$ cat src/rtl/iter_muldiv_pkg.sv
// Shared encodings for the iterative multiply/divide unit: opcodes, FSM states
// and the iteration counter sizing helper.
package iter_muldiv_pkg;

  localparam logic [1:0] OP_MULU = 2'b00;
  localparam logic [1:0] OP_MULS = 2'b01;
  localparam logic [1:0] OP_DIVU = 2'b10;
  localparam logic [1:0] OP_DIVS = 2'b11;

  localparam logic [1:0] S_IDLE    = 2'd0;
  localparam logic [1:0] S_COMPUTE = 2'd1;
  localparam logic [1:0] S_FINISH  = 2'd2;

  // Counter must be able to represent WIDTH itself.
  function automatic int cntWidth(input int width);
    return $clog2(width) + 1;
  endfunction

endpackage

$ cat src/rtl/muldiv_sign_fix.sv
// Conditional two's-complement negate; one incrementer, used for operand
// magnitudes and for the final signed result.
module muldiv_sign_fix
  import iter_muldiv_pkg::*;
#(
  parameter int W2 = 64
) (
  input  logic [W2-1:0] i_val,
  input  logic          i_neg,
  output logic [W2-1:0] o_val
);

  assign o_val = i_neg ? (~i_val + {{(W2-1){1'b0}}, 1'b1}) : i_val;

endmodule

$ cat src/rtl/iter_muldiv.sv
// Multi-cycle shift-add multiplier and restoring divider, one bit per clock.
// The single WIDTH+1 adder also forms operand2's magnitude and the remainder negate.
module iter_muldiv
  import iter_muldiv_pkg::*;
#(
  parameter int WIDTH = 32
) (
  input  logic             CLK,
  input  logic             RESET,
  input  logic             Start,
  input  logic [1:0]       Op,
  input  logic [WIDTH-1:0] Operand1,
  input  logic [WIDTH-1:0] Operand2,
  output logic [WIDTH-1:0] Result1,
  output logic [WIDTH-1:0] Result2,
  output logic             Busy,
  output logic             Done,
  output logic             DivByZero
);

  localparam int CW = cntWidth(WIDTH);

  logic [1:0]         r_state;
  logic [CW-1:0]      r_cnt;
  logic               r_isDiv;
  logic [2*WIDTH-1:0] r_acc;
  logic [WIDTH-1:0]   r_mcand;
  logic [WIDTH-1:0]   r_op1;
  logic               r_negA;
  logic               r_negB;
  logic [WIDTH-1:0]   r_res1;
  logic [WIDTH-1:0]   r_res2;
  logic               r_dbz;

  logic               w_negIn1;
  logic               w_negIn2;
  logic [2*WIDTH-1:0] w_opFix;
  logic               w_unusedOpHi;
  logic [WIDTH-1:0]   w_mag1;
  logic [WIDTH-1:0]   w_mag2;
  logic [WIDTH:0]     w_addA;
  logic [WIDTH:0]     w_addB;
  logic               w_addSub;
  logic [WIDTH:0]     w_sum;
  logic [WIDTH-1:0]   w_remNext;
  logic [2*WIDTH-1:0] w_accNext;
  logic [2*WIDTH-1:0] w_resIn;
  logic [2*WIDTH-1:0] w_resFix;
  logic               w_divZero;
  logic [WIDTH-1:0]   w_fin1;
  logic [WIDTH-1:0]   w_fin2;
  logic               w_finDbz;

  assign w_negIn1 = Op[0] & Operand1[WIDTH-1];
  assign w_negIn2 = Op[0] & Operand2[WIDTH-1];

  muldiv_sign_fix #(.W2(2*WIDTH)) u_opFix (
    .i_val({{WIDTH{1'b0}}, Operand1}),
    .i_neg(w_negIn1),
    .o_val(w_opFix)
  );

  assign w_unusedOpHi = |w_opFix[2*WIDTH-1:WIDTH];
  assign w_mag1       = w_opFix[WIDTH-1:0];
  // In IDLE the adder computes 0 - Operand2, giving its magnitude for free.
  assign w_mag2       = w_negIn2 ? w_sum[WIDTH-1:0] : Operand2;

  always_comb begin
    w_addA   = '0;
    w_addB   = '0;
    w_addSub = 1'b0;
    case (r_state)
      S_IDLE: begin
        w_addB   = {1'b0, Operand2};
        w_addSub = 1'b1;
      end
      S_COMPUTE: begin
        if (r_isDiv) begin
          w_addA   = r_acc[2*WIDTH-1:WIDTH-1];
          w_addB   = {1'b0, r_mcand};
          w_addSub = 1'b1;
        end else begin
          w_addA = {1'b0, r_acc[2*WIDTH-1:WIDTH]};
          w_addB = r_acc[0] ? {1'b0, r_mcand} : '0;
        end
      end
      S_FINISH: begin
        w_addB   = {1'b0, r_acc[2*WIDTH-1:WIDTH]};
        w_addSub = 1'b1;
      end
      default: begin
        w_addSub = 1'b0;
      end
    endcase
  end

  assign w_sum = w_addA + (w_addSub ? ~w_addB : w_addB) + {{WIDTH{1'b0}}, w_addSub};

  // Partial remainder is below twice the divisor, so the trial difference fits
  // in WIDTH+1 bits and its top bit is a reliable sign.
  assign w_remNext = w_sum[WIDTH] ? r_acc[2*WIDTH-2:WIDTH-1] : w_sum[WIDTH-1:0];
  assign w_accNext = r_isDiv ? {w_remNext, r_acc[WIDTH-2:0], ~w_sum[WIDTH]}
                             : {w_sum, r_acc[WIDTH-1:1]};

  assign w_resIn = r_isDiv ? {{WIDTH{1'b0}}, r_acc[WIDTH-1:0]} : r_acc;

  muldiv_sign_fix #(.W2(2*WIDTH)) u_resFix (
    .i_val(w_resIn),
    .i_neg(r_negA),
    .o_val(w_resFix)
  );

  assign w_divZero = r_isDiv & (r_mcand == '0);

  always_comb begin
    w_fin1   = w_resFix[WIDTH-1:0];
    w_fin2   = w_resFix[2*WIDTH-1:WIDTH];
    w_finDbz = 1'b0;
    if (w_divZero) begin
      w_fin1   = '1;
      w_fin2   = r_op1;
      w_finDbz = 1'b1;
    end else if (r_isDiv) begin
      w_fin2 = r_negB ? w_sum[WIDTH-1:0] : r_acc[2*WIDTH-1:WIDTH];
    end
  end

  always_ff @(posedge CLK) begin
    if (RESET) begin
      r_state <= S_IDLE;
      r_cnt   <= '0;
      r_isDiv <= 1'b0;
      r_acc   <= '0;
      r_mcand <= '0;
      r_op1   <= '0;
      r_negA  <= 1'b0;
      r_negB  <= 1'b0;
      r_res1  <= '0;
      r_res2  <= '0;
      r_dbz   <= 1'b0;
    end else begin
      case (r_state)
        S_IDLE: begin
          if (Start) begin
            r_state <= S_COMPUTE;
            r_cnt   <= '0;
            r_isDiv <= Op[1];
            r_op1   <= Operand1;
            r_negA  <= w_negIn1 ^ w_negIn2;
            if (Op[1]) begin
              r_acc   <= {{WIDTH{1'b0}}, w_mag1};
              r_mcand <= w_mag2;
              r_negB  <= w_negIn1;
            end else begin
              r_acc   <= {{WIDTH{1'b0}}, w_mag2};
              r_mcand <= w_mag1;
              r_negB  <= 1'b0;
            end
          end
        end
        S_COMPUTE: begin
          r_acc <= w_accNext;
          r_cnt <= r_cnt + CW'(1);
          if (r_cnt == CW'(WIDTH - 1)) begin
            r_state <= S_FINISH;
          end
        end
        S_FINISH: begin
          r_res1  <= w_fin1;
          r_res2  <= w_fin2;
          r_dbz   <= w_finDbz;
          r_state <= S_IDLE;
        end
        default: begin
          r_state <= S_IDLE;
        end
      endcase
    end
  end

  // Results are presented combinationally during the Done cycle, then held.
  assign Busy      = (r_state == S_COMPUTE);
  assign Done      = (r_state == S_FINISH);
  assign Result1   = Done ? w_fin1 : r_res1;
  assign Result2   = Done ? w_fin2 : r_res2;
  assign DivByZero = Done ? w_finDbz : r_dbz;

endmodule

$ cat config.mk
export PLATFORM = asap7
export DESIGN_NAME = iter_muldiv
export DESIGN_NICKNAME = d
export VERILOG_FILES = /design/src/rtl/iter_muldiv_pkg.sv /design/src/rtl/muldiv_sign_fix.sv /design/src/rtl/iter_muldiv.sv
export SDC_FILE = /design/constraint.sdc
export NUM_CORES = 1
export LEC_CHECK = 0
export ABC_CLOCK_PERIOD_IN_PS = 1120
export BUFFER_PORTS_ARGS = -buffer_cell BUFx4_ASAP7_75t_R
export CELL_PAD_IN_SITES_DETAIL_PLACEMENT = 1
export CELL_PAD_IN_SITES_GLOBAL_PLACEMENT = 1
export CORE_MARGIN = 2
export CORE_UTILIZATION = 50
export CORNER = BC
export DETAILED_ROUTE_END_ITERATION = 10
export GPL_ROUTABILITY_DRIVEN = 1
export PLACE_DENSITY = 0.81
export REMOVE_ABC_BUFFERS = 1
export SYNTH_ARGS = -nofsm -noshare
export SYNTH_HDL_FRONTEND = slang
export SYNTH_SLANG_ARGS = --single-unit
$ cat constraint.sdc
# times in ps, capacitances in fF
create_clock -name CLK -period 1120 [get_ports CLK]
set_input_delay 112 -clock CLK [delete_from_list [all_inputs] [get_ports CLK]]
set_output_delay 112 -clock CLK [all_outputs]
set_load 1 [all_outputs]
== Yosys cells after proc, flatten, opt, wreduce, memory -nomap -nowiden ==
Cells that the tools add are included.
Word-level totals
  input port bits: 69
  output and inout bits: 67
  logic and storage cells: 68
  register bits after elaboration: 204
Cells by class
  reductions and logical operators: 7
  equality and inequality tests: 5
  add/subtract/negate cells: 5
  multiplexer cells: 32
  bitwise logic cells: 8
Operators by type and width (count)
  two-way mux 32 bit: 13
  two-way mux 64 bit: 4
  one-hot mux 64 bit (2 select lines): 1
  two-way mux 33 bit: 3
  one-hot mux 32 bit (3 select lines): 1
  adder 64 x 1 -> 64 bit (second input constant): 1
  inverter 64 bit: 1
  adder 33 x 1 -> 33 bit: 1
  adder 33 bit: 1
  inverter 33 bit: 1
  adder 32 x 1 -> 32 bit (second input constant): 1
  logical NOT 32 bit: 1
  inverter 32 bit: 1
  one-hot mux 6 bit (2 select lines): 1
  adder 6 x 1 -> 6 bit (second input constant): 1
  == test 6 x 5 -> 1 bit (second input constant): 1
  two-way mux 6 bit: 1
  AND reduction 2 bit: 3
  two-way mux 1 bit: 4
  two-way mux 2 bit: 2
  one-hot mux 2 bit (2 select lines): 1
  AND 1 bit: 3
  == test 2 x 1 -> 1 bit (second input constant): 1
  == test 2 bit (second input constant): 1
  8 further kinds: 8

== Depth between registers and ports, before layout ==
Gate-level depths: netlist of run 1.
  depth in word-level cells: 11
  gate-level depth with buffers: 19
  mapped depth without buffers: 14

== By module ==
Synthesis of run 1 repeated with hierarchy kept, for this count alone.
Second synthesis, totals
  cell total of the unflattened synthesis: 2778
  area total of the unflattened synthesis: 317.582 µm²
By module, submodules not included
  iter_muldiv: sequential area each 59.486 µm², times used 1, area an instance 261.244 µm², cells an instance 2294
  muldiv_sign_fix: sequential area each 0.000 µm², times used 2, area an instance 28.169 µm², cells an instance 242

== Worst setup path before layout of run 1 ==
OpenSTA, ideal clock, no wires.
  path kind: reg-to-output
  start point: register r_isDiv
  end point: output port Result2[18]
  arrival: 427.8 ps
  required time: 1008.0 ps
  stages on the path, launching flop included: 17
  buffers on the path: 2
  path slack: 580.2 ps
  cell sequence: DFFHQNx1 -> BUFx2 -> BUFx2 -> AND2x2 -> AO21x1 -> OR5x1 -> NAND2x1 -> FAx1 -> AO32x1 -> AO21x1 -> OAI21x1 -> AO211x2 -> AO21x1 -> XNOR2x2 -> AO222x2 -> AO221x1 -> INVx1
On the way
  cells in the longest elaborated chain, start to end: 10
  elaborated cells on any way between the ends: 19
  those cells by class: 3 x add/sub; 13 x mux; 3 x bitwise
RTL lines
  from (decl): RTL line iter_muldiv.sv:25  | logic r_isDiv;
  from (signal assigned): RTL line iter_muldiv.sv:147  | r_isDiv <= Op[1];
  two-way mux 32 bit: RTL line iter_muldiv.sv:78  | if (r_isDiv) begin
  one-hot mux 32 bit (3 select lines): RTL line iter_muldiv.sv:72  | case (r_state)
  inverter 33 bit: RTL line iter_muldiv.sv:97  | assign w_sum = w_addA + (w_addSub ? ~w_addB : w_addB) + {{WIDTH{1'b0}}, w_addSub};
  two-way mux 33 bit: RTL line iter_muldiv.sv:97
  adder 33 bit: RTL line iter_muldiv.sv:97
  adder 33 x 1 -> 33 bit: RTL line iter_muldiv.sv:97
  two-way mux 32 bit: RTL line iter_muldiv.sv:124  | w_fin2 = r_negB ? w_sum[WIDTH-1:0] : r_acc[2*WIDTH-1:WIDTH];
  two-way mux 32 bit: RTL line iter_muldiv.sv:123  | end else if (r_isDiv) begin
  two-way mux 32 bit *: RTL line iter_muldiv.sv:119  | if (w_divZero) begin
  two-way mux 32 bit *
  to (decl): RTL line iter_muldiv.sv:15  | output logic [WIDTH-1:0] Result2,
Mark *: on every way between the ends. The rest lies on a longest branch, timed or not.

== Worst setup path in the final report of run 1 ==
Ends and elaborated chain as after synthesis.

==> results of run 1 <==
placed cells by master (no fill, tap or decap), types with 11 or more instances in the layout:
cell | synthesis | layout
OA21x2 | 109 | 109
AOI22x1 | 40 | 40
OR2x2 | 43 | 43
AND5x1 | 17 | 17
BUFx4 | 0 | 135
DFFHQNx1 | 204 | 201
OR5x1 | 32 | 32
AO21x1 | 262 | 262
NAND2x1 | 229 | 227
AND2x2 | 181 | 181
AO222x2 | 15 | 15
OAI22x1 | 21 | 21
XOR2x2 | 32 | 32
NOR3x1 | 11 | 11
AO32x1 | 35 | 35
AOI221x1 | 11 | 11
BUFx3 | 5 | 14
XNOR2x2 | 99 | 99
AND4x1 | 56 | 56
NOR2x1 | 86 | 85
OAI21x1 | 60 | 60
OR3x1 | 87 | 87
AOI211x1 | 25 | 25
AOI21x1 | 64 | 64
OA211x2 | 185 | 185
MAJx2 | 13 | 13
INVx1 | 144 | 142
AND3x1 | 96 | 96
OR4x1 | 45 | 45
AO221x1 | 48 | 48
registers in the layout, summed over array words and instances, names as in the netlist:
| name | cells |
|---|---|
| r_mcand | 32 |
| r_op1 | 32 |
| r_res1 | 32 |
| r_res2 | 32 |
| r_negA | 1 |
| r_state | 2 |
| r_isDiv | 1 |
| r_acc | 64 |
| r_dbz | 1 |
| r_cnt | 6 |
| r_negB | 1 |
report_power, final:
part,total (mW),leakage [nW],switching [mW],internal [mW]
Clock,0.229,4.86,0.107,0.122
Sequential,0.345,33.4,0.0410,0.304
Combinational,0.439,171,0.235,0.204
Total,1.01,209,0.383,0.630
Yosys cell counts, drive strengths merged, types with 64 or more instances:
cell type	count	area, µm²
AND2	183	16.1
AND3	96	8.40
AO21	262	22.9
AOI21	64	7.46
BUF	238	17.6
DFFHQN	204	59.5
INV	146	6.42
NAND2	230	20.2
NOR2	86	7.52
OA21	109	11.1
OA211	185	21.6
OR3	88	7.71
XNOR2	99	15.9
logic make-up (layout without fill, tap and decap cells):
group,count (synthesis),in the layout,share of synthesized area (%)
DFF,204,204,20.1
adders and majority gates,14,14,0.645
xor gates and xnor gates,131,131,7.10
buffers and inverters,384,320,8.11
and+or+nand+nor,897,897,28.1
AOI/OAI and AO/OA,913,913,36.0
layer usage:
metal / vias to the layer above / part of all wire (%) / global-route usage [%] / routed length, µm
M1: 9131 / - / - / -
M2: 14738 / 33 / 33.5 / 3410
M3: 2600 / 47 / 29.6 / 4890
M4: 280 / 17 / 5.04 / 1710
M5: 2 / 3.1 / 2.81 / 323
M6: 0 / 0 / 0 / 0
M7: - / 0 / 0 / 0
layout make-up:
class	instances	area (µm²)
clock buffer	20	4.88
clock inverter	1	0.117
fill	4094	278
inverter	146	6.46
multi-input combinational	1955	213
sequential	204	59.5
tap	178	5.19
timing repair buffer	153	15.6
metrics by stage:
step	worst slack, ps	hold slack [ps]	utilization [%]	std cells
CTS	348	42.9	52.3	2657
detailed placement	416	42.3	51.4	2636
global route	327	44.2	52.3	2657
floorplan	-382	40.7	-	2305
global placement	420	42.1	51.4	2636
finish	337	42.5	52.3	2657
how the worst max path moves through the flow:
stage,endpoint,start,depth (start not counted),slack [ps]
2_1_floorplan,Result2[18],r_isDiv$_SDFFE_PP0P_,14,-382
3_3_place_gp,Result2[18],r_isDiv$_SDFFE_PP0P_,15,420
3_5_place_dp,Result2[18],r_isDiv$_SDFFE_PP0P_,15,416
4_1_cts,Result2[18],r_isDiv$_SDFFE_PP0P_,15,348
5_1_grt,Result2[18],r_isDiv$_SDFFE_PP0P_,15,327
6_report,Result2[18],r_isDiv$_SDFFE_PP0P_,15,337
==> key figures, run 1 <==
Yosys
  • Commonest register cell after synthesis: DFFHQNx1
  • Warnings, synthesis: 1
  • Count of distinct cell types in the synthesized netlist: 44
  • Cell count after synthesis: about 2500
  • Area of the mapped netlist: around 300 µm²
  • Part of the Yosys area used for sequential elements: 20.1%
  • Average size of a mapped cell: 0.116 µm²
  • #FFs+latches synth: around 200
  • Async set or reset register ratio after synthesis: 0%

Detailed routing
  • Routed wire per std cell: 3.89 µm
  • Drt total wl: 10.3 mm
  • Count of TritonRoute iterations in the first routing pass: 5
  • Total number of vias: 26751
  • Initial DRC Count: 670
  • Remaining number of nets flagged by the antenna check after routing: 0
  • Vias per std cell: just over 10
  • # DRC: 0

Power and ir drop
  • Post-layout total power: slightly above 1 mW
  • Total power per unit cell area: 3330 nW/µm²
  • Maximum VDD drop: 1.25 mV
  • Static leakage: 209 nW

Timing
  • Worst-case clock skew: 8.71 ps
  • Tightest slew margin relative to the limit: around 22%
  • Final Hold Violating Endpoints: 0
  • Total negative slack: 0 ps
  • Count of endpoints failing setup in the final report: 0
  • Maximum clock frequency: ~1.3 GHz
  • Setup repair after global routing missed its margin: no
  • Final Max Tran Viols: 0
  • Min Tclk post-route: between 700 and 800 ps
  • Fraction of the cycle the final worst path needs: a little over two thirds
  • Slew @ Worst Pin: between 200 and 300 ps

Critical path
  • Buf+Inv Stages, Crit Path: 2
  • Most numerous cell on the critical path: AO21x1
  • Worst path required time: slightly above 1000 ps
  • CP cell instances: NAND2x1 -> AND3x1 -> AND2x2 -> AO21x1 -> FAx1 -> AO32x1 -> AO21x1 -> OAI21x1 -> AO211x2 -> AO21x1 -> XNOR2x2 -> AO222x2 -> AO221x1 -> INVx1 -> BUFx4
  • Endpoint kind of the worst setup timing path: output pin
  • Startpoint of the worst register-to-register path: r_state[0]$_SDFFE_PP0P_
  • WP data arrival: roughly 670 ps
  • Reg2reg setup slack: 451 ps
  • Type of element launching the critical path: flip-flop
  • Reg2Reg Capture Point: r_acc[61]$_SDFFE_PP0P_
  • Category of cells accounting for the largest share of critical-path delay: compound AO/OA/AOI/OAI gates
  • Standard cell with the maximum stage delay on the critical path: DFFHQNx3
  • Critical path class: reg2out
  • Max stage delay on crit path: around 90 ps
  • Worst r2r path cells: 14
  • Maximum fanout encountered on the critical timing path: 43

Die
  • Initial core utilization: approximately 51%
  • Overall die width: between 20 and 30 µm
  • Y dimension of the die: around 28 µm
  • Row count: about 90
  • Number of primary I/O pins: between 100 and 150
  • Area of the core region: 583 µm²
  • Area of the die: around 800 µm²

CTS
  • CTS tree: done
  • Clk slew on worst S/H paths: ~15 ps
  • CTS max path bufs: 3
  • Depth of the CTS H-tree: 1
  • Number of hold buffers added after CTS: 0
  • Setup repair bufs after CTS: 0
  • TritonCTS sink count: 204
  • Cts repair resizes: 0
  • Latest clock arrival within the worst-skew pair: around 66 ps
  • Root cell of the clock tree: BUFx8
  • Cts bufs inserted: 13

Min path
  • Kind of path behind the tightest hold check: reg2reg
  • Min-delay src: r_res2[22]$_SDFF_PP0_
  • Number of cells on the worst hold path: 1
  • Endpoint with the worst hold slack: r_res2[22]$_SDFF_PP0_

Finish
  • Finished layout cell area: 305 µm²
  • Antenna Diode Count: 0
  • Fraction of layout instances using a drive strength above 1: a little over a third
  • Post-synthesis to final-layout area growth: 2.85%
  • Layout net count: roughly 2500

Placement
  • Detailed Place HPWL: around 7.6 mm
  • Port buffer count: between 100 and 150
  • Cell area after placement: ~300 µm²
  • Final estimated routing congestion in global placement: about 0.65

GRT
  • Total global routing track utilization: 14.6%
  • Overflow after GRT: 0
  • Wire length of the first global-routing pass: 14.6 mm
  • Number of global-route vias before repair: 23079
  • Maximum number of pins on one net before global-route repair: 92

Job
  • Max-cap violations: 0

Run status
  • Outcome: finished clean
Note: power is estimated with default switching activity, not from simulation.
==> run 2: changes to the inputs <==
--- a/config.mk
+++ b/config.mk
@@ -5,16 +5,16 @@
 export SDC_FILE = /design/constraint.sdc
 export NUM_CORES = 1
 export LEC_CHECK = 0
-export ABC_CLOCK_PERIOD_IN_PS = 1120
+export ABC_CLOCK_PERIOD_IN_PS = 790
 export BUFFER_PORTS_ARGS = -buffer_cell BUFx4_ASAP7_75t_R
 export CELL_PAD_IN_SITES_DETAIL_PLACEMENT = 1
 export CELL_PAD_IN_SITES_GLOBAL_PLACEMENT = 1
 export CORE_MARGIN = 2
-export CORE_UTILIZATION = 50
+export CORE_UTILIZATION = 49
 export CORNER = BC
 export DETAILED_ROUTE_END_ITERATION = 10
 export GPL_ROUTABILITY_DRIVEN = 1
-export PLACE_DENSITY = 0.81
+export PLACE_DENSITY = 0.79
 export REMOVE_ABC_BUFFERS = 1
 export SYNTH_ARGS = -nofsm -noshare
 export SYNTH_HDL_FRONTEND = slang
==> constraint.sdc (replaced) <==
# times in ps, capacitances in fF
create_clock -name CLK -period 790 [get_ports CLK]
set_input_delay 79 -clock CLK [delete_from_list [all_inputs] [get_ports CLK]]
set_output_delay 79 -clock CLK [all_outputs]
set_load 1 [all_outputs]
==> run 2 against run 1 <==
  * Setup slack got worse by 290 ps
  * Register-to-register slack worse by 310 ps
  * Global-route usage down 0.16 points
  * Total power rose by 41%
  * Combinational power up 43%
  * Critical path depth is the same
  * Final cell count up 0.34%
  * Routed wire length increased by 1.2%
  * Flip-flop and latch count is the same
  * Sequential share of layout area decreased by 0.061 points
  * Clock power up 38%
  * Die area increased by 1.8%
==> key figures, run 2 (synthesized netlist as in run 1, its figures left out) <==
GRT
  • Maximum number of pins on one net before global-route repair: 130 (was 92)
  • Total global routing track utilization: 14.5% (was 14.6%)
  • Wire length of the first global-routing pass: 14.8 mm (was 14.6 mm)
  • Number of global-route vias before repair: 23205 (was 23079)
  • Overflow after GRT: 0 (unchanged)

Placement
  • Final estimated routing congestion in global placement: 0.677 (was 0.649)
  • Detailed Place HPWL: 7.61 mm (was 7.55 mm)
  • Cell area after placement: 300 µm² (about the same)
  • Port buffer count: 135 (unchanged)

Detailed routing
  • Remaining number of nets flagged by the antenna check after routing: 0 (unchanged)
  • Routed wire per std cell: 3.92 µm (was 3.89 µm)
  • Count of TritonRoute iterations in the first routing pass: 5 (unchanged)
  • Vias per std cell: 9.98 (was 10.1)
  • Drt total wl: 10.5 mm (was 10.3 mm)
  • Initial DRC Count: 740 (was 670)
  • Total number of vias: 26606 (was 26751)
  • # DRC: 0 (unchanged)

Critical path
  • Worst r2r path cells: 14 (unchanged)
  • Reg2reg setup slack: 142 ps (was 451 ps)
  • CP startpoint: r_state[0]$_SDFFE_PP0P_ (was r_isDiv$_SDFFE_PP0P_)
  • Type of element launching the critical path: flip-flop (unchanged)
  • CP cell instances: INVx1 -> BUFx3 -> AND3x1 -> BUFx3 -> AO221x1 -> AO21x1 -> AND3x1 -> AO21x1 -> AO211x2 -> AO21x1 -> XNOR2x2 -> AO222x2 -> AO221x1 -> INVx1 -> BUFx4 (was NAND2x1 -> AND3x1 -> AND2x2 -> AO21x1 -> FAx1 -> AO32x1 -> AO21x1 -> OAI21x1 -> AO211x2 -> AO21x1 -> XNOR2x2 -> AO222x2 -> AO221x1 -> INVx1 -> BUFx4)
  • Depth of the critical timing path with buffers and inverters included: 15 (unchanged)
  • WP data arrival: 667 ps (was 671 ps)
  • Endpoint of the most critical setup path: Result2[18] (unchanged)
  • Max stage delay on crit path: 85 ps (was 88 ps)
  • Standard cell with the maximum stage delay on the critical path: DFFHQNx2 (was DFFHQNx3)
  • Startpoint of the worst register-to-register path: r_state[0]$_SDFFE_PP0P_ (unchanged)
  • Critical path class: reg2out (unchanged)
  • Category of cells accounting for the largest share of critical-path delay: compound AO/OA/AOI/OAI gates (unchanged)
  • Maximum fanout encountered on the critical timing path: 43 (unchanged)
  • Endpoint kind of the worst setup timing path: output pin (unchanged)
  • Reg2Reg Capture Point: r_acc[58]$_SDFFE_PP0P_ (was r_acc[61]$_SDFFE_PP0P_)
  • Worst path required time: 711 ps (was 1008 ps)
  • Buf+Inv Stages, Crit Path: 5 (was 2)
  • Most numerous cell on the critical path: AO21x1 (unchanged)

Power and ir drop
  • Total power per unit cell area: 4690 nW/µm² (was 3330 nW/µm²)
  • Power share of the sequential group: 34.2% (was 34.1%)
  • Switching part of the total: 38.5% (was 37.8%)
  • Power share of the combinational group: 43.7% (was 43.3%)
  • Internal power contribution: 881 µW (was 630 µW)
  • Post-layout total power: 1.43 mW (was 1.01 mW)
  • Static leakage: 210 nW (was 209 nW)
  • Switching pwr: 551 µW (was 383 µW)
  • Maximum VDD drop: 1.75 mV (was 1.25 mV)
  • Clk pwr share: 22.1% (was 22.6%)

Job
  • Max-cap violations: 0 (unchanged)

Finish
  • Final design utilization: 51.3% (was 52.3%)
  • FILL cells: 4141 (was 4094)
  • Finished layout cell area: 306 µm² (was 305 µm²)
  • Layout net count: 2549 (was 2543)
  • Antenna Diode Count: 0 (unchanged)
  • Commonest cells after routing, fill and taps aside: AO21x1, NAND2x1, DFFHQNx1 (unchanged)
  • Most common cell after layout, fill and taps aside: AO21x1 (unchanged)
  • Register containing the most flip-flops in the final layout: r_acc (unchanged)
  • Fraction of layout instances using a drive strength above 1: 36.3% (was 36.1%)
  • Flip-flop count of the largest register, all copies and words added: 64 (unchanged)
  • Post-synthesis to final-layout area growth: 3.17% (was 2.85%)

Min path
  • Kind of path behind the tightest hold check: in2reg (was reg2reg)
  • Min-delay src: Operand1[22] (was r_res2[22]$_SDFF_PP0_)

Timing
  • Tightest slew margin relative to the limit: 17.9% (was 21.7%)
  • Final Hold Violating Endpoints: 0 (unchanged)
  • Count of endpoints failing setup in the final report: 0 (unchanged)
  • Hold Worst Slack: 40.6 ps (was 42.5 ps)
  • Total negative slack: 0 ps (unchanged)
  • Maximum clock frequency: ~1.3 GHz
  • Setup repair after global routing missed its margin: no (unchanged)
  • Min Tclk post-route: 746 ps
  • Slew @ Worst Pin: 263 ps (was 251 ps)
  • Fraction of the cycle the final worst path needs: between 90% and 100%
  • Worst-case clock skew: 7.19 ps (was 8.71 ps)
  • Final Max Tran Viols: 0 (unchanged)

Die
  • Number of primary I/O pins: 136 (unchanged)
  • Y dimension of the die: 28.6 µm (was 28.3 µm)
  • Row count: 90 (was 89)
  • Initial core utilization: 49.7% (was 50.8%)
  • Area of the core region: 596 µm² (was 583 µm²)
  • Overall die width: 28.6 µm (was 28.3 µm)
  • Area of the die: 817 µm² (was 803 µm²)

CTS
  • Cts repair resizes: 0 (unchanged)
  • Clk slew on worst S/H paths: 16 ps (was 15 ps)
  • Number of hold buffers added after CTS: 0 (unchanged)
  • CTS tree: done (unchanged)
  • Cts bufs inserted: 13 (unchanged)
  • Latest clock arrival within the worst-skew pair: 66 ps (about the same)
  • Root cell of the clock tree: BUFx8 (unchanged)
  • Setup repair bufs after CTS: 0 (unchanged)
  • CTS max path bufs: 3 (unchanged)
  • TritonCTS sink count: 204 (unchanged)
  • Depth of the CTS H-tree: 1 (unchanged)

Run status
  • Outcome: finished clean (unchanged)
[run 2: changes by cell type in the layout (fill, tap and decap cells not counted), sizes merged]
cell and delta:
CKINVDC +1, INV +3, BUF +3
[run 2: worst min path at each step]
| stage | endpoint | slack [ps] | cells past startpoint |
|---|---|---|---|
| CTS | r_op1[8]$_SDFFE_PP0P_ | 39 | 2 |
| global placement | r_res2[11]$_SDFF_PP0_ | 42 | 1 |
| finish | r_op1[22]$_SDFFE_PP0P_ | 41 | 2 |
| global route | r_op1[8]$_SDFFE_PP0P_ | 39 | 2 |
| floorplan | r_res2[11]$_SDFF_PP0_ | 41 | 1 |
| detailed placement | r_res2[11]$_SDFF_PP0_ | 42 | 1 |
[run 2: final cells by class]
| type | count | area [µm²] | share of cell area, % |
|---|---|---|---|
| Inverter | 146 | 6.46 | 2.11 |
| Tap cell | 180 | 5.25 | 1.72 |
| Sequential cell | 204 | 59.5 | 19.5 |
| Clock inverter | 5 | 0.685 | 0.224 |
| Multi-Input combinational cell | 1955 | 213 | 69.6 |
| Timing Repair Buffer | 159 | 16.4 | 5.37 |
| Clock buffer | 17 | 4.39 | 1.44 |
[run 2: stage by stage]
stage               cells  setup WS (ps)
floorplan            2305           -679
global placement     2643            149
detailed placement   2643            150
CTS                  2665           79.1
global route         2666           31.6
finish               2666           44.1
[run 2: power by group through the flow]
stage	Clock, mW	Sequential (mW)	Combinational, mW
floorplan	0	0.495	0.518
global placement	0	0.500	0.603
detailed placement	0	0.500	0.609
CTS	0.314	0.488	0.611
global route	0.325	0.491	0.637
finish	0.316	0.490	0.626
[run 2: routing by layer]
layer | global-route usage (%) | up-vias | wire length, µm
M7 | 0.0678 | - | 5
M6 | 0 | 2 | 0
M5 | 2.87 | 8 | 332
M4 | 5.74 | 290 | 1750
M3 | 28.7 | 2558 | 4890
M2 | 33.0 | 14604 | 3490
M1 | - | 9144 | -
==> run 3: changes to the inputs <==
--- a/config.mk
+++ b/config.mk
@@ -14,7 +14,8 @@
 export CORNER = BC
 export DETAILED_ROUTE_END_ITERATION = 10
 export GPL_ROUTABILITY_DRIVEN = 1
-export PLACE_DENSITY = 0.79
+export HOLD_SLACK_MARGIN = 6.0
+export PLACE_DENSITY = 0.88
 export REMOVE_ABC_BUFFERS = 1
 export SYNTH_ARGS = -nofsm -noshare
 export SYNTH_HDL_FRONTEND = slang
==> run 3 against run 2 <==
  * Maximum frequency shrank 4.8%
  * Design area fell by 0.16%
  * Total power up 0.20%
  * Routed wire length decreased by 2.1%
  * Sequential share of layout area about the same
  * Die area unchanged
  * Final cell count is essentially flat
  * Global-route usage is 0.29 points lower
  * Setup slack got worse by 38 ps
  * Hold slack gained 0.39 ps
  * Critical path depth is the same
  * Clock power increased by 2%
==> key figures, run 3 (synthesized netlist as in run 1, its figures left out) <==
Detailed routing
  • Initial DRC Count: 870 (was 740)
  • Vias per std cell: 10.1 (was 9.98)
  • Count of TritonRoute iterations in the first routing pass: 4 (was 5)
  • Routed wire per std cell: 3.84 µm (was 3.92 µm)
  • # DRC: 0 (unchanged)
  • Drt total wl: 10.2 mm (was 10.5 mm)
  • Remaining number of nets flagged by the antenna check after routing: 0 (unchanged)
  • Total number of vias: 26800 (was 26606)

CTS
  • CTS max path bufs: 3 (unchanged)
  • Number of hold buffers added after CTS: 0 (unchanged)
  • Clk slew on worst S/H paths: 17 ps (was 16 ps)
  • Root cell of the clock tree: BUFx8 (unchanged)
  • TritonCTS sink count: 204 (unchanged)
  • CTS tree: done (unchanged)
  • Latest clock arrival within the worst-skew pair: 65 ps (was 66 ps)
  • Cts bufs inserted: 13 (unchanged)
  • Depth of the CTS H-tree: 1 (unchanged)

Critical path
  • Worst path required time: 711 ps (about the same)
  • Standard cell with the maximum stage delay on the critical path: DFFHQNx2 (unchanged)
  • Endpoint kind of the worst setup timing path: output pin (unchanged)
  • Type of element launching the critical path: flip-flop (unchanged)
  • CP cell instances: INVx2 -> NAND2x1 -> INVx2 -> OA211x2 -> FAx1 -> AO32x1 -> AO21x1 -> OAI21x1 -> AO211x2 -> AO21x1 -> XNOR2x2 -> AO222x2 -> AO221x1 -> INVx1 -> BUFx4 (was INVx1 -> BUFx3 -> AND3x1 -> BUFx3 -> AO221x1 -> AO21x1 -> AND3x1 -> AO21x1 -> AO211x2 -> AO21x1 -> XNOR2x2 -> AO222x2 -> AO221x1 -> INVx1 -> BUFx4)
  • WP data arrival: 705 ps (was 667 ps)
  • Max stage delay on crit path: 91 ps (was 85 ps)
  • Critical path class: reg2out (unchanged)
  • Maximum fanout encountered on the critical timing path: 54 (was 43)
  • Category of cells accounting for the largest share of critical-path delay: compound AO/OA/AOI/OAI gates (unchanged)
  • Buf+Inv Stages, Crit Path: 4 (was 5)

Timing
  • Maximum clock frequency: 1.28 GHz (was 1.34 GHz)
  • Worst-case clock skew: 6.95 ps (was 7.19 ps)
  • Slack of the critical path: 6.18 ps (was 44.1 ps)
  • Final Hold Violating Endpoints: 0 (unchanged)
  • Fraction of the cycle the final worst path needs: 99.2% (was 94.4%)
  • Count of endpoints failing setup in the final report: 0 (unchanged)
  • Tightest slew margin relative to the limit: 29.7% (was 17.9%)
  • Final Max Tran Viols: 0 (unchanged)
  • Setup repair after global routing missed its margin: no (unchanged)
  • Hold Worst Slack: 41.0 ps (was 40.6 ps)
  • Slew @ Worst Pin: 225 ps (was 263 ps)
  • Min Tclk post-route: 784 ps (was 746 ps)

Die
  • Y dimension of the die: 28.6 µm (unchanged)
  • Number of primary I/O pins: 136 (unchanged)
  • Overall die width: 28.6 µm (unchanged)
  • Row count: 90 (unchanged)
  • Area of the core region: 596 µm² (unchanged)
  • Initial core utilization: 49.7% (unchanged)
  • Area of the die: 817 µm² (unchanged)

Finish
  • Commonest cells after routing, fill and taps aside: AO21x1, NAND2x1, DFFHQNx1 (unchanged)
  • Register containing the most flip-flops in the final layout: r_acc (unchanged)
  • Most common cell after layout, fill and taps aside: AO21x1 (unchanged)
  • Layout net count: 2549 (unchanged)
  • Antenna Diode Count: 0 (unchanged)
  • FILL cells: 4147 (was 4141)
  • Flip-flop count of the largest register, all copies and words added: 64 (unchanged)
  • Multi-input combinational cell area: 213 µm² (unchanged)
  • Storage element area: 59.5 µm² (unchanged)
  • Post-synthesis to final-layout area growth: 3.01% (was 3.17%)
  • Final design utilization: 51.2% (was 51.3%)
  • Fraction of layout instances using a drive strength above 1: 36.3% (about the same)

Run status
  • Outcome: finished clean (unchanged)

Power and ir drop
  • Post-layout total power: 1.43 mW (about the same)
  • Static leakage: 210 nW (about the same)
  • Maximum VDD drop: 1.70 mV (was 1.75 mV)
  • Total power per unit cell area: 4700 nW/µm² (was 4690 nW/µm²)

GRT
  • Overflow after GRT: 0 (unchanged)
  • Number of global-route vias before repair: 23786 (was 23205)
  • Total global routing track utilization: 14.2% (was 14.5%)
  • Maximum number of pins on one net before global-route repair: 95 (was 130)
  • Wire length of the first global-routing pass: 14.6 mm (was 14.8 mm)

Placement
  • Place WS: 76.8 ps (was 150 ps)
  • Port buffer count: 135 (unchanged)
  • Final estimated routing congestion in global placement: 0.652 (was 0.677)
  • Detailed Place HPWL: 7.46 mm (was 7.61 mm)

Job
  • Max-cap violations: 0 (unchanged)

Min path
  • Kind of path behind the tightest hold check: in2reg (unchanged)
-- run 3: changes by cell type in the layout (fill, tap and decap cells not counted), sizes merged --
cell and change:
BUF +1, CKINVDC -1, INV -1
-- run 3: cell type report --
class                           count  share of cell area [%]
Timing Repair Buffer              159                    5.24
Clock inverter                      3                   0.143
Clock buffer                       18                    1.49
Inverter                          146                    2.12
Multi-Input combinational cell   1955                    69.8
Sequential cell                   204                    19.5
Tap cell                          180                    1.72
-- run 3: routing by layer --
metal,part of all wire [%],routed length [µm],vias to the layer above,track usage [%]
M7,0.21,21,-,0.292
M6,0.21,22,11,0.0518
M5,4.1,425,29,3.65
M4,18,1840,374,5.63
M3,46,4750,2871,28.1
M2,31,3180,14372,31.4
M1,-,-,9143,-
-- run 3: what timing repair did --
action | in CTS | in global routing
resized for setup | 0 | 1
setup buffers | 0 | 0
endpoints found under the setup margin | 0 | 16
-- run 3: final timing paths --
path | end | from | depth (start not counted) | slack, ps
setup / recovery | Result2[18] | r_state[0]$_SDFFE_PP0P_ | 15 | 6
hold / removal | r_op1[16]$_SDFFE_PP0P_ | Operand1[16] | 2 | 41
setup reg to reg | r_acc[61]$_SDFFE_PP0P_ | r_state[0]$_SDFFE_PP0P_ | 14 | 110
hold reg to reg | r_res2[22]$_SDFF_PP0_ | r_res2[22]$_SDFF_PP0_ | 1 | 43
-- run 3: through the flow --
step	instance area (µm²)	TNS (ps)	instances
after floorplan	279	-128340	2305
after global placement	300	0	2644
after detailed placement	300	0	2644
after CTS	305	0	2665
after global routing	305	0	2665
final	305	0	2665
-- run 3: report_power, final --
group          switching, mW  total (mW)  internal, mW
registers             0.0573       0.489         0.431
clock network          0.158       0.321         0.164
logic                  0.335       0.624         0.290
